<file path="src/rtl/fetch_unit.sv">
// Instruction fetch stage for core_v1.
// Holds the PC, issues one instruction-memory request at a time, presents
// fetched instructions to decode over valid/ready, and flushes wrong-path
// fetches on branch/jump redirects. A 1-entry skid buffer catches a response
// that lands while decode is stalling.
// Optional feature: define FETCH_MISALIGN_TRAP_EN to trap misaligned redirect
// targets to TRAP_VECTOR and pulse misalign_trap.

module fetch_unit #(
    parameter logic [31:0] RESET_VECTOR = 32'h0000_0000,
    parameter logic [31:0] NOP_INSTR    = 32'h0000_0013
`ifdef FETCH_MISALIGN_TRAP_EN
    ,
    parameter logic [31:0] TRAP_VECTOR  = 32'h0000_0100
`endif
) (
    input  logic        clk,
    input  logic        rst_n,
    input  logic        branch_ctrl,
    input  logic [31:0] branch_target,
    input  logic        jump,
    input  logic [31:0] jump_target,
    output logic        imem_req,
    output logic [31:0] imem_addr,
    input  logic        imem_ack,
    input  logic [31:0] imem_rdata,
    output logic        if_valid,
    input  logic        if_ready,
    output logic [31:0] if_pc,
    output logic [31:0] if_instr
`ifdef FETCH_MISALIGN_TRAP_EN
    ,
    output logic        misalign_trap
`endif
);

    typedef enum logic [1:0] {
        BOOT = 2'd0,
        IDLE = 2'd1,
        WAIT = 2'd2,
        DROP = 2'd3
    } state_t;

    state_t      state;
    logic [31:0] pc;
    logic        skid_valid;
    logic [31:0] skid_pc;
    logic [31:0] skid_instr;

    logic        redirect;
    logic [31:0] sel_target;
    logic [31:0] new_pc;
    logic        accept;
    logic        misaligned;

    // Redirect selection: jump wins over branch; target low bits are never fetched.
    always_comb begin
        redirect   = branch_ctrl | jump;
        sel_target = jump ? jump_target : branch_target;
        accept     = if_valid & if_ready;
        misaligned = (sel_target[1:0] != 2'b00);
`ifdef FETCH_MISALIGN_TRAP_EN
        new_pc     = misaligned ? TRAP_VECTOR : sel_target;
`else
        new_pc     = sel_target & ~32'h0000_0003;
`endif
    end

    // Fetch FSM, request port, output register and skid buffer.
    always_ff @(posedge clk or negedge rst_n) begin
        if (!rst_n) begin
            state         <= BOOT;
            pc            <= RESET_VECTOR;
            imem_req      <= 1'b0;
            imem_addr     <= RESET_VECTOR;
            if_valid      <= 1'b0;
            if_pc         <= 32'h0000_0000;
            if_instr      <= NOP_INSTR;
            skid_valid    <= 1'b0;
            skid_pc       <= 32'h0000_0000;
            skid_instr    <= 32'h0000_0000;
`ifdef FETCH_MISALIGN_TRAP_EN
            misalign_trap <= 1'b0;
`endif
        end else begin
`ifdef FETCH_MISALIGN_TRAP_EN
            misalign_trap <= 1'b0;
`endif
            // Drain: an accepted transfer is refilled from the skid or emptied.
            if (accept) begin
                if (skid_valid) begin
                    if_pc      <= skid_pc;
                    if_instr   <= skid_instr;
                    skid_valid <= 1'b0;
                end else begin
                    if_valid <= 1'b0;
                    if_instr <= NOP_INSTR;
                end
            end

            case (state)
                BOOT: state <= IDLE;
                IDLE: begin
                    // Only fetch when a response is guaranteed a place to land.
                    if (!skid_valid) begin
                        state     <= WAIT;
                        imem_req  <= 1'b1;
                        imem_addr <= pc;
                    end
                end
                WAIT: begin
                    if (imem_ack) begin
                        state    <= IDLE;
                        imem_req <= 1'b0;
                        pc       <= pc + 32'd4;
                        if (!if_valid || accept) begin
                            if_valid <= 1'b1;
                            if_pc    <= imem_addr;
                            if_instr <= imem_rdata;
                        end else begin
                            skid_valid <= 1'b1;
                            skid_pc    <= imem_addr;
                            skid_instr <= imem_rdata;
                        end
                    end
                end
                DROP: begin
                    if (imem_ack) begin
                        state    <= IDLE;
                        imem_req <= 1'b0;
                    end
                end
                default: state <= BOOT;
            endcase

            // Redirect overrides everything above: flush and retarget the PC.
            if (redirect) begin
                pc         <= new_pc;
                if_valid   <= 1'b0;
                if_instr   <= NOP_INSTR;
                skid_valid <= 1'b0;
`ifdef FETCH_MISALIGN_TRAP_EN
                misalign_trap <= misaligned;
`endif
                if (state == IDLE) begin
                    state    <= IDLE;
                    imem_req <= 1'b0;
                end else if (state == WAIT && !imem_ack) begin
                    state <= DROP;
                end
            end
        end
    end

endmodule

</file>
<file path="config.mk">
export PLATFORM = ihp-sg13g2
export DESIGN_NAME = fetch_unit
export DESIGN_NICKNAME = d
export VERILOG_FILES = /design/src/rtl/fetch_unit.sv
export SDC_FILE = /design/constraint.sdc
export NUM_CORES = 1
export LEC_CHECK = 0
export BUFFER_PORTS_ARGS = -buffer_cell sg13g2_buf_4
export CAP_MARGIN = 30
export CORE_AREA = 18 18 198 201
export CTS_CLUSTER_SIZE = 5
export DETAILED_ROUTE_END_ITERATION = 16
export DIE_AREA = 0 0 216 219
export PLACE_DENSITY = 0.77
export SLEW_MARGIN = 10
export SYNTH_ARGS = -nofsm -noshare
export SYNTH_HDL_FRONTEND = slang
export SYNTH_SLANG_ARGS = --single-unit
</file>
<file path="constraint.sdc">
create_clock -name clk -period 1.3 [get_ports clk]
set_input_delay 0.065 -clock clk [delete_from_list [all_inputs] [get_ports clk]]
set_output_delay 0.065 -clock clk [all_outputs]
set_load 0.1 [all_outputs]
</file>
==> impl_metrics.ini, run 1 <==
[die]
dieArea_mm2 = 0.0473
start_util_pct = 50.8
taps = 0
die_x_um = 216
rows = 48
die_h_um = 219
core_mm2 = 0.0326
ioPinCount = 200

[timing]
worst_slack_ns = -0.0165
hold_ws_ns = 0.0148
fmax_mhz = 760
fin_worst_skew_ns = 0.00728
drv_slew = 0
drv_fanout = 1
rsz0062_at_grt = true
fin_crit_sh_pct = 101
period_needed_ns = 1.32
setup_violations = 1
hold_viol = 0
relSlewSlack_pct = 87.8
worst_pin_slew_ns = 0.306

[final_layout]
final_cells = 1282
antenna_cells = 0
utilization_pct = 70.6
area_growth_syn_to_layout_pct = 39.0
post_route_cells_drive_above_1_share_pct = 23.6
layout_common_cells = 198 x buf_4, 190 x dfrbpq_1, 114 x mux2_1
layout_commonest_cell = buf_4
layout.nets = 1384

[power]
leakage_nw = 822
power_w = 0.0186
swShare_pct = 25.8
p_clk_share_pct = 29.1
p_int_w = 0.0138
p_sw_w = 0.00481
p_seq_share_pct = 49.5
p_per_area_mw_per_mm2 = 808
vdd_drop_max_v = 0.0134
share_comb_of_total_power_pct = 21.4

[drt]
vias_per_cell = 5.94
drt-initial-drc-count = 345
firstDrtPassIters = 6
vias = 7618
wire_per_inst_um = 28.1
wl_um = 36000
final_antenna_net_count = 0
route.detailed.drc = 0

[place]
placed_cells = 1136
place_congestion = 0.566
post-place-ws_ns = 0.00139
dp_hpwl_um = 26100
io_buffers = 193

[cts]
clkTransAtPathRegs_ns = 0.03
cts_buffers = 49
h-tree-depth = 5
cts_sinks = 191
cts_tree = done
clk_latency_ns = 0.37
root_buffer = buf_8
clk_path_buf_depth = 3

[global_route]
grt_pass1_wl_um = 56200
antenna_found_initial = 0
track_usage_pct = 10.2
grt_max_degree = 17
first_global_vias = 7860
globalRouteOverflowTotal = 0

[setup_path]
crit_chain = nand4_1 -> buf_2 -> or3_1 -> nor4_1 -> xnor2_1 -> a21oi_1
max_stage_delay_ns = 0.23
crit_arrival_ns = 1.56
cp_max_fo = 6
cp-end-kind = register
required_ns = 1.55
crit_path_start_kind = register
critPathKind = register to register
crit_path_top_delay_cell = or3_1

[run_status]
status = complete, but fails checks
failed_checks = fanout limit, setup timing

[synth]
yosys.area.top_type_share_pct = 56.5
synth_ff_type = dfrbpq_1
yosys_warnings = 1
netlist_area_mm2 = 0.0166
synth.distinct_cells = 32
ys_seq_elements = 191
synth.largest_area_cell = dfrbpq_1
synth_area_leaders = dfrbpq_1 57%, mux2_1 12%, a21oi_1 6.0%, nand2_1 3.5%, nor2_1 2.5%
postSynthAreaPerCell_um2 = 19.0
synthCells = 872
ys_seq_area_share_pct = 56.5

[hold_path]
hold_path.class = primary input to register

[run]
cap_violations = 0
## path summary, 6_finish.rpt
| kind | startpoint | end | slack (ns) | cells past startpoint |
|---|---|---|---|---|
| setup / recovery | pc[5] | pc[21] | -0.02 | 6 |
| hold / removal | branch_target[26] | pc[26] | 0.01 | 4 |
| setup reg to reg | pc[5] | pc[21] | -0.02 | 6 |
| hold reg to reg | if_pc[1] | if_pc[1] | 0.27 | 1 |
| max in group asynchronous | rst_n | skid_pc[10] | 0.85 | 3 |
| min in group asynchronous | rst_n | if_instr[12] | 0.07 | 2 |
## cells in the mapped netlist (12+ instances only)
| master | n |
|---|---|
| o21ai_1 | 45 |
| buf_1 | 46 |
| mux2_1 | 114 |
| nand3_1 | 46 |
| nand2_1 | 80 |
| buf_2 | 20 |
| nor2_1 | 58 |
| and2_1 | 39 |
| dfrbpq_1 | 191 |
| inv_1 | 17 |
| a21oi_1 | 110 |
| xnor2_1 | 12 |
## sequential cells by signal, summed over array words and instances (netlist names)
| signal | count |
|---|---|
| if_instr | 32 |
| if_pc | 32 |
| if_valid | 1 |
| imem_addr | 30 |
| imem_req | 1 |
| pc | 30 |
| skid_instr | 32 |
| skid_pc | 30 |
| skid_valid | 1 |
| state | 2 |
## power by group through the flow
stage	logic [W]	clock network [W]	registers [W]
floorplan	0.000674	0	0.0111
global placement	0.00375	0	0.00928
detailed placement	0.00380	0	0.00928
CTS	0.00400	0.00546	0.00922
global route	0.00415	0.00571	0.00928
finish	0.00398	0.00541	0.00921
## critical path: cells and delay by family, from the launching register on
| family | cells | cell delay, ns |
|---|---|---|
| buffers and inverters | 1 | 0.14 |
| AO/OA/AOI/OAI | 1 | 0.09 |
| XOR/XNOR | 1 | 0.16 |
| flip-flops | 1 | 0.22 |
| AND/OR/NAND/NOR | 3 | 0.59 |
## cells by family after synthesis
family / synth area share [%]
DFF: 56.5
other: 0.0438
and+or+nand+nor: 14.4
AOI/OAI and AO/OA: 9.67
buffers and inverters: 5.09
xor gates and xnor gates: 1.67
muxes: 12.6
## per-layer routing
layer | track usage, % | up-vias | routed length, um | share of wire [%]
Metal1 | - | 3991 | - | -
Metal2 | 26.6 | 3498 | 19800 | 55
Metal3 | 15.5 | 125 | 15500 | 43
Metal4 | 0 | 4 | 682 | 1.9
Metal5 | 0 | - | 6 | 0.017
## area by class of cell
type / instances / area, um^2
Clock inverter: 1 / 5.44
Timing Repair Buffer: 437 / 5640
Fill cell: 1351 / 9570
Multi-Input combinational cell: 584 / 6390
Sequential cell: 191 / 9360
Tie cell: 2 / 14.5
Clock buffer: 50 / 1510
Inverter: 17 / 92.5
## stage by stage
step / setup TNS (ns) / area, um^2
2_1_floorplan: 0 / 16600
3_3_place_gp: -0.147 / 19900
3_5_place_dp: 0 / 19900
4_1_cts: 0 / 22900
5_1_grt: -0.157 / 23000
6_report: -0.0165 / 23000
## what timing repair did
item                                   4_1_cts  5_1_grt
pin swaps                                    0        6
hold buffers                                92        0
setup buffers                                0        3
setup endpoints to repair                   11       81
resized for setup                            2       23
endpoints found under the hold margin       97        0
(Power assumes the default switching activity.)
==> inputs of run 2 (changes only) <==
BUFFER_PORTS_ARGS = not set   (was -buffer_cell sg13g2_buf_4)
DONT_BUFFER_PORTS = 1   (was not set)
GPL_TIMING_DRIVEN = 0   (was not set)
PLACE_DENSITY = 0.7   (was 0.77)
SETUP_SLACK_MARGIN = 0.2   (was not set)
==> impl_metrics.ini, run 2 (synthesis results as in run 1) <==
[power]
p_seq_share_pct = 62.4
vdd_drop_max_v = 0.0119
p_per_area_mw_per_mm2 = 757
swShare_pct = 26.8
p_clk_share_pct = 30.6
p_sw_w = 0.00485
p_int_w = 0.0133
power_w = 0.0181
leakage_nw = 828
share_comb_of_total_power_pct = 7.0

[timing]
hold_ws_ns = -0.174
worst_slack_ns = -0.121
fin_worst_skew_ns = 0.00788
rsz0062_at_grt = true
worst_pin_slew_ns = 0.539
fmax_mhz = 704
setup_violations = 87
finalSetupTns_ns = -2.38
period_needed_ns = 1.42
drv_fanout = 2
relSlewSlack_pct = 78.5
drv_slew = 0
fin_crit_sh_pct = 109
hold_viol = 175

[setup_path]
critical-path-top-delay-family = buffers and inverters
cpMostUsedCell = buf_8
crit_chain = nand2_2 -> buf_8 -> buf_16 -> buf_8 -> buf_16 -> buf_8 -> nor3_1 -> a21oi_1 -> mux2_1 -> nor2_2
crit_path_top_delay_cell = dfrbpq_2
cp_max_fo = 5
r2r_slack_ns = -0.12
required_ns = 1.55
max_stage_delay_ns = 0.37
critPathBufInv = 5
crit_path_start_kind = register
crit_arrival_ns = 1.67
cp-end-kind = register
critPathKind = register to register

[global_route]
antenna_found_initial = 0
grt_max_degree = 192
globalRouteOverflowTotal = 0
grt_pass1_wl_um = 61900
first_global_vias = 7844
track_usage_pct = 11.6

[final_layout]
layout.nets = 1240
antenna_cells = 0
layout_common_cells = 184 x dfrbpq_1, 114 x mux2_1, 97 x dlygate4sd3_1
post_route_cells_drive_above_1_share_pct = 30.4
layout_commonest_cell = dfrbpq_1
seq_area_mm2 = 0.00937
fill_cells = 1198
reg_top3 = if_instr x32, if_pc x32, skid_instr x32
multi_input_area_mm2 = 0.00712
area_growth_syn_to_layout_pct = 44.7

[hold_path]
hold_path.class = primary input to asynchronous set/reset pin

[die]
die_x_um = 216
start_util_pct = 50.8
die_h_um = 219
rows = 48
core_mm2 = 0.0326
dieArea_mm2 = 0.0473
ioPinCount = 200
taps = 0

[run_status]
status = complete, but fails checks
failed_checks = hold timing, fanout limit, setup timing

[drt]
drt-initial-drc-count = 470
vias_per_cell = 6.81
firstDrtPassIters = 5
route.detailed.drc = 0
wire_per_inst_um = 38.1
vias = 7754
wl_um = 43300
final_antenna_net_count = 0

[cts]
h-tree-depth = 5
root_buffer = buf_8
cts_sinks = 191
cts_buffers = 49
cts_tree = done
clkTransAtPathRegs_ns = 0.03
clk_latency_ns = 0.37
clk_path_buf_depth = 3

[place]
post-place-ws_ns = -0.529
dp_hpwl_um = 26300
place_congestion = 0.563
io_buffers = 0

[run]
cap_violations = 0
==> run 2: through the flow <==
stage	instance area, um^2	hold slack [ns]	instances	utilization [%]
after floorplan	16700	0.162	873	-
after global placement	16700	0.171	873	51.3
after detailed placement	17100	0.176	928	52.5
after CTS	23000	-0.100	1119	70.7
after global routing	24000	-0.00736	1138	73.6
final	24000	-0.174	1138	73.6
==> run 2: per-layer routing <==
metal | vias up | share of wire [%] | track usage (%) | routed length, um
Metal1 | 3709 | - | - | -
Metal2 | 3753 | 55 | 30.4 | 23600
Metal3 | 290 | 41 | 17.2 | 17900
Metal4 | 2 | 4.0 | 0.366 | 1750
Metal5 | - | 0.028 | 0 | 12
==> run 2: layout make-up <==
cell class                      instances  share of cell area [%]
Tie cell                                2                  0.0606
Sequential cell                       191                    39.1
Multi-Input combinational cell        584                    29.7
Clock inverter                          1                  0.0227
Timing Repair Buffer                  214                    17.4
Clock buffer                           50                    6.31
Buffer                                 79                    6.95
Inverter                               17                   0.409
==> run 2: path summary, 6_finish.rpt <==
kind | start | end | cells after the start
worst max register to register | if_valid | if_instr[4] | 10
worst min-delay path | rst_n | if_pc[27] | 0
max in group asynchronous | rst_n | if_instr[9] | 1
min in group clk | imem_ack | if_valid | 4
worst min register to register | skid_pc[11] | skid_pc[11] | 1
worst max-delay path | if_valid | if_instr[4] | 10
==> run 2: power groups by stage <==
stage / Clock, W / Combinational (W) / Sequential (W)
2_1_floorplan: 0 / 0.000676 / 0.0111
3_3_place_gp: 0 / 0.000772 / 0.0114
3_5_place_dp: 0 / 0.000821 / 0.0114
4_1_cts: 0.00549 / 0.00119 / 0.0114
5_1_grt: 0.00580 / 0.00138 / 0.0114
6_report: 0.00555 / 0.00127 / 0.0113
==> run 2: worst reg2reg max path: stages, from the launching register on <==
cell and delay, ns:
dfrbpq_2 0.37, nand2_2 0.11, buf_8 0.10, buf_16 0.07
buf_8 0.08, buf_16 0.08, buf_8 0.07, nor3_1 0.11
a21oi_1 0.06, mux2_1 0.16, nor2_2 0.07
==> run 2: timing repair <==
item                       in CTS  in global routing
hold endpoints to repair      165                  4
setup endpoints to repair     184                180
setup buffers                  46                 16
pin swaps                      74                 53
gates cloned                    0                  0
resized for setup             317                 91
hold buffers                   94                  3
==> inputs of run 3 (changes only) <==
CORE_AREA = 20 20 200 203   (was 18 18 198 201)
DIE_AREA = 0 0 220 223   (was 0 0 216 219)
SETUP_SLACK_MARGIN = not set   (was 0.2)
==> impl_metrics.ini, run 3 (synthesis results as in run 1) <==
[run_status]
status = complete, but fails checks
failed_checks = hold timing, fanout limit, setup timing

[cts]
root_buffer = buf_8
clk_latency_ns = 0.38
cts_buffers = 49
clk_path_buf_depth = 3
cts_sinks = 191
h-tree-depth = 5
cts_tree = done
clkTransAtPathRegs_ns = 0.03

[timing]
finalSetupTns_ns = -0.154
drv_slew = 0
fin_crit_sh_pct = 101
worst_slack_ns = -0.0171
rsz0062_at_grt = true
relSlewSlack_pct = 77.5
fmax_mhz = 759
hold_viol = 77
fin_worst_skew_ns = 0.0189
hold_ws_ns = -0.180
setup_violations = 28
period_needed_ns = 1.32
worst_pin_slew_ns = 0.564
drv_fanout = 1

[final_layout]
layout_common_cells = 183 x dfrbpq_1, 114 x mux2_1, 98 x a21oi_1
antenna_cells = 0
design_area_mm2 = 0.0213
layout.nets = 1201
reg_top3 = if_instr x32, if_pc x32, skid_instr x32
layout_commonest_cell = dfrbpq_1
post_route_cells_drive_above_1_share_pct = 16.2
area_growth_syn_to_layout_pct = 28.7

[setup_path]
cp_max_fo = 8
r2r_cells = 7
critPathLaunch = if_valid
r2r_end = skid_instr[18]
reg2reg_from = if_valid
critPathKind = register to register
r2r_slack_ns = -0.02
crit_arrival_ns = 1.57
required_ns = 1.55
cp-end-kind = register
crit_path_start_kind = register

[power]
p_clk_share_pct = 30.6
p_seq_share_pct = 63.2
leakage_nw = 868
swShare_pct = 26.4
p_per_area_mw_per_mm2 = 840
p_int_w = 0.0132
p_sw_w = 0.00472
share_comb_of_total_power_pct = 6.2
vdd_drop_max_v = 0.00761

[place]
dpl-instance-area_mm2 = 0.0170
dp_hpwl_um = 26300
place_congestion = 0.585
post-place-ws_ns = -0.460
io_buffers = 0

[die]
die_h_um = 223
rows = 47
dieArea_mm2 = 0.0491
core_mm2 = 0.0319
die_x_um = 220
taps = 0
ioPinCount = 200
start_util_pct = 51.9

[drt]
metal2Wirelength_um = 19900
vias_per_cell = 6.67
drt-initial-drc-count = 426
wire_per_inst_um = 35.1
vias = 7328
route.detailed.drc = 0
firstDrtPassIters = 5
wl_metal4_um = 1470
final_antenna_net_count = 0
wl_um = 38600
wl_metal3_um = 17200

[hold_path]
hold_path.class = primary input to asynchronous set/reset pin

[global_route]
grt_max_degree = 192
first_global_vias = 7419
track_usage_pct = 10.2
globalRouteOverflowTotal = 0
grt_pass1_wl_um = 56400
antenna_found_initial = 0

[run]
cap_violations = 0
## run 3: cell types whose count changed in the layout (fill, tap and decap cells not counted), moves of 9 or more
cell     delta
nand2_2    -21
buf_16     -40
a21oi_2    -75
a21oi_1    +75
nand2_1    +21
buf_8      -13
nor2_2     -21
nor2_1     +21
buf_2       +9
## run 3: worst max path at each step
stage,end,slack [ns],cells after the start
detailed placement,skid_instr[4],-0.46,7
finish,skid_instr[18],-0.02,7
floorplan,if_pc[22],0.12,7
global placement,if_pc[11],-0.33,7
CTS,if_pc[29],-0.004,7
global route,skid_pc[10],-0.07,7
## run 3: critical path, stage by stage, from the launching register on
cell and delay [ns]:
dfrbpq_2 0.36, nor2b_2 0.19, nor2b_1 0.11, buf_2 0.11
buf_16 0.10, buf_8 0.08, buf_16 0.07, mux2_1 0.16
## run 3: metrics by stage
step	utilization [%]	cells	total power, W	hold WS [ns]
final	66.8	1099	0.0179	-0.180
after floorplan	-	873	0.0118	0.162
after CTS	64.7	1083	0.0179	-0.0982
after global routing	66.8	1099	0.0184	-0.0865
after detailed placement	53.2	928	0.0122	0.171
after global placement	51.9	873	0.0121	0.172
## run 3: final cells by class
type                            count  area [um^2]
Clock inverter                      1         5.44
Multi-Input combinational cell    584         6470
Tie cell                            2         14.5
Timing Repair Buffer              181         2830
Buffer                             73         1000
Fill cell                        1362        10600
Clock buffer                       50         1510
Sequential cell                   191         9370
Inverter                           17         94.3
## run 3: timing repair
action,4_1_cts,5_1_grt
endpoints found under the hold margin,171,8
setup buffers,12,20
gates resized for setup,97,70
hold buffers,94,1
endpoints found under the setup margin,151,126
pin swaps,6,19
## run 3: layer usage
metal,GRT usage (%),part of all wire (%),up-vias
Metal5,0,0.0052,-
Metal2,25.9,52,3448
Metal1,-,-,3632
Metal4,0.395,3.8,2
Metal3,15.8,45,246
## run 3: power by group through the flow
stage | combinational (W) | clock, W | sequential, W
after global routing | 0.00120 | 0.00576 | 0.0114
after CTS | 0.00104 | 0.00552 | 0.0113
after detailed placement | 0.000822 | 0 | 0.0114
after floorplan | 0.000674 | 0 | 0.0111
final | 0.00111 | 0.00548 | 0.0113
after global placement | 0.000772 | 0 | 0.0114
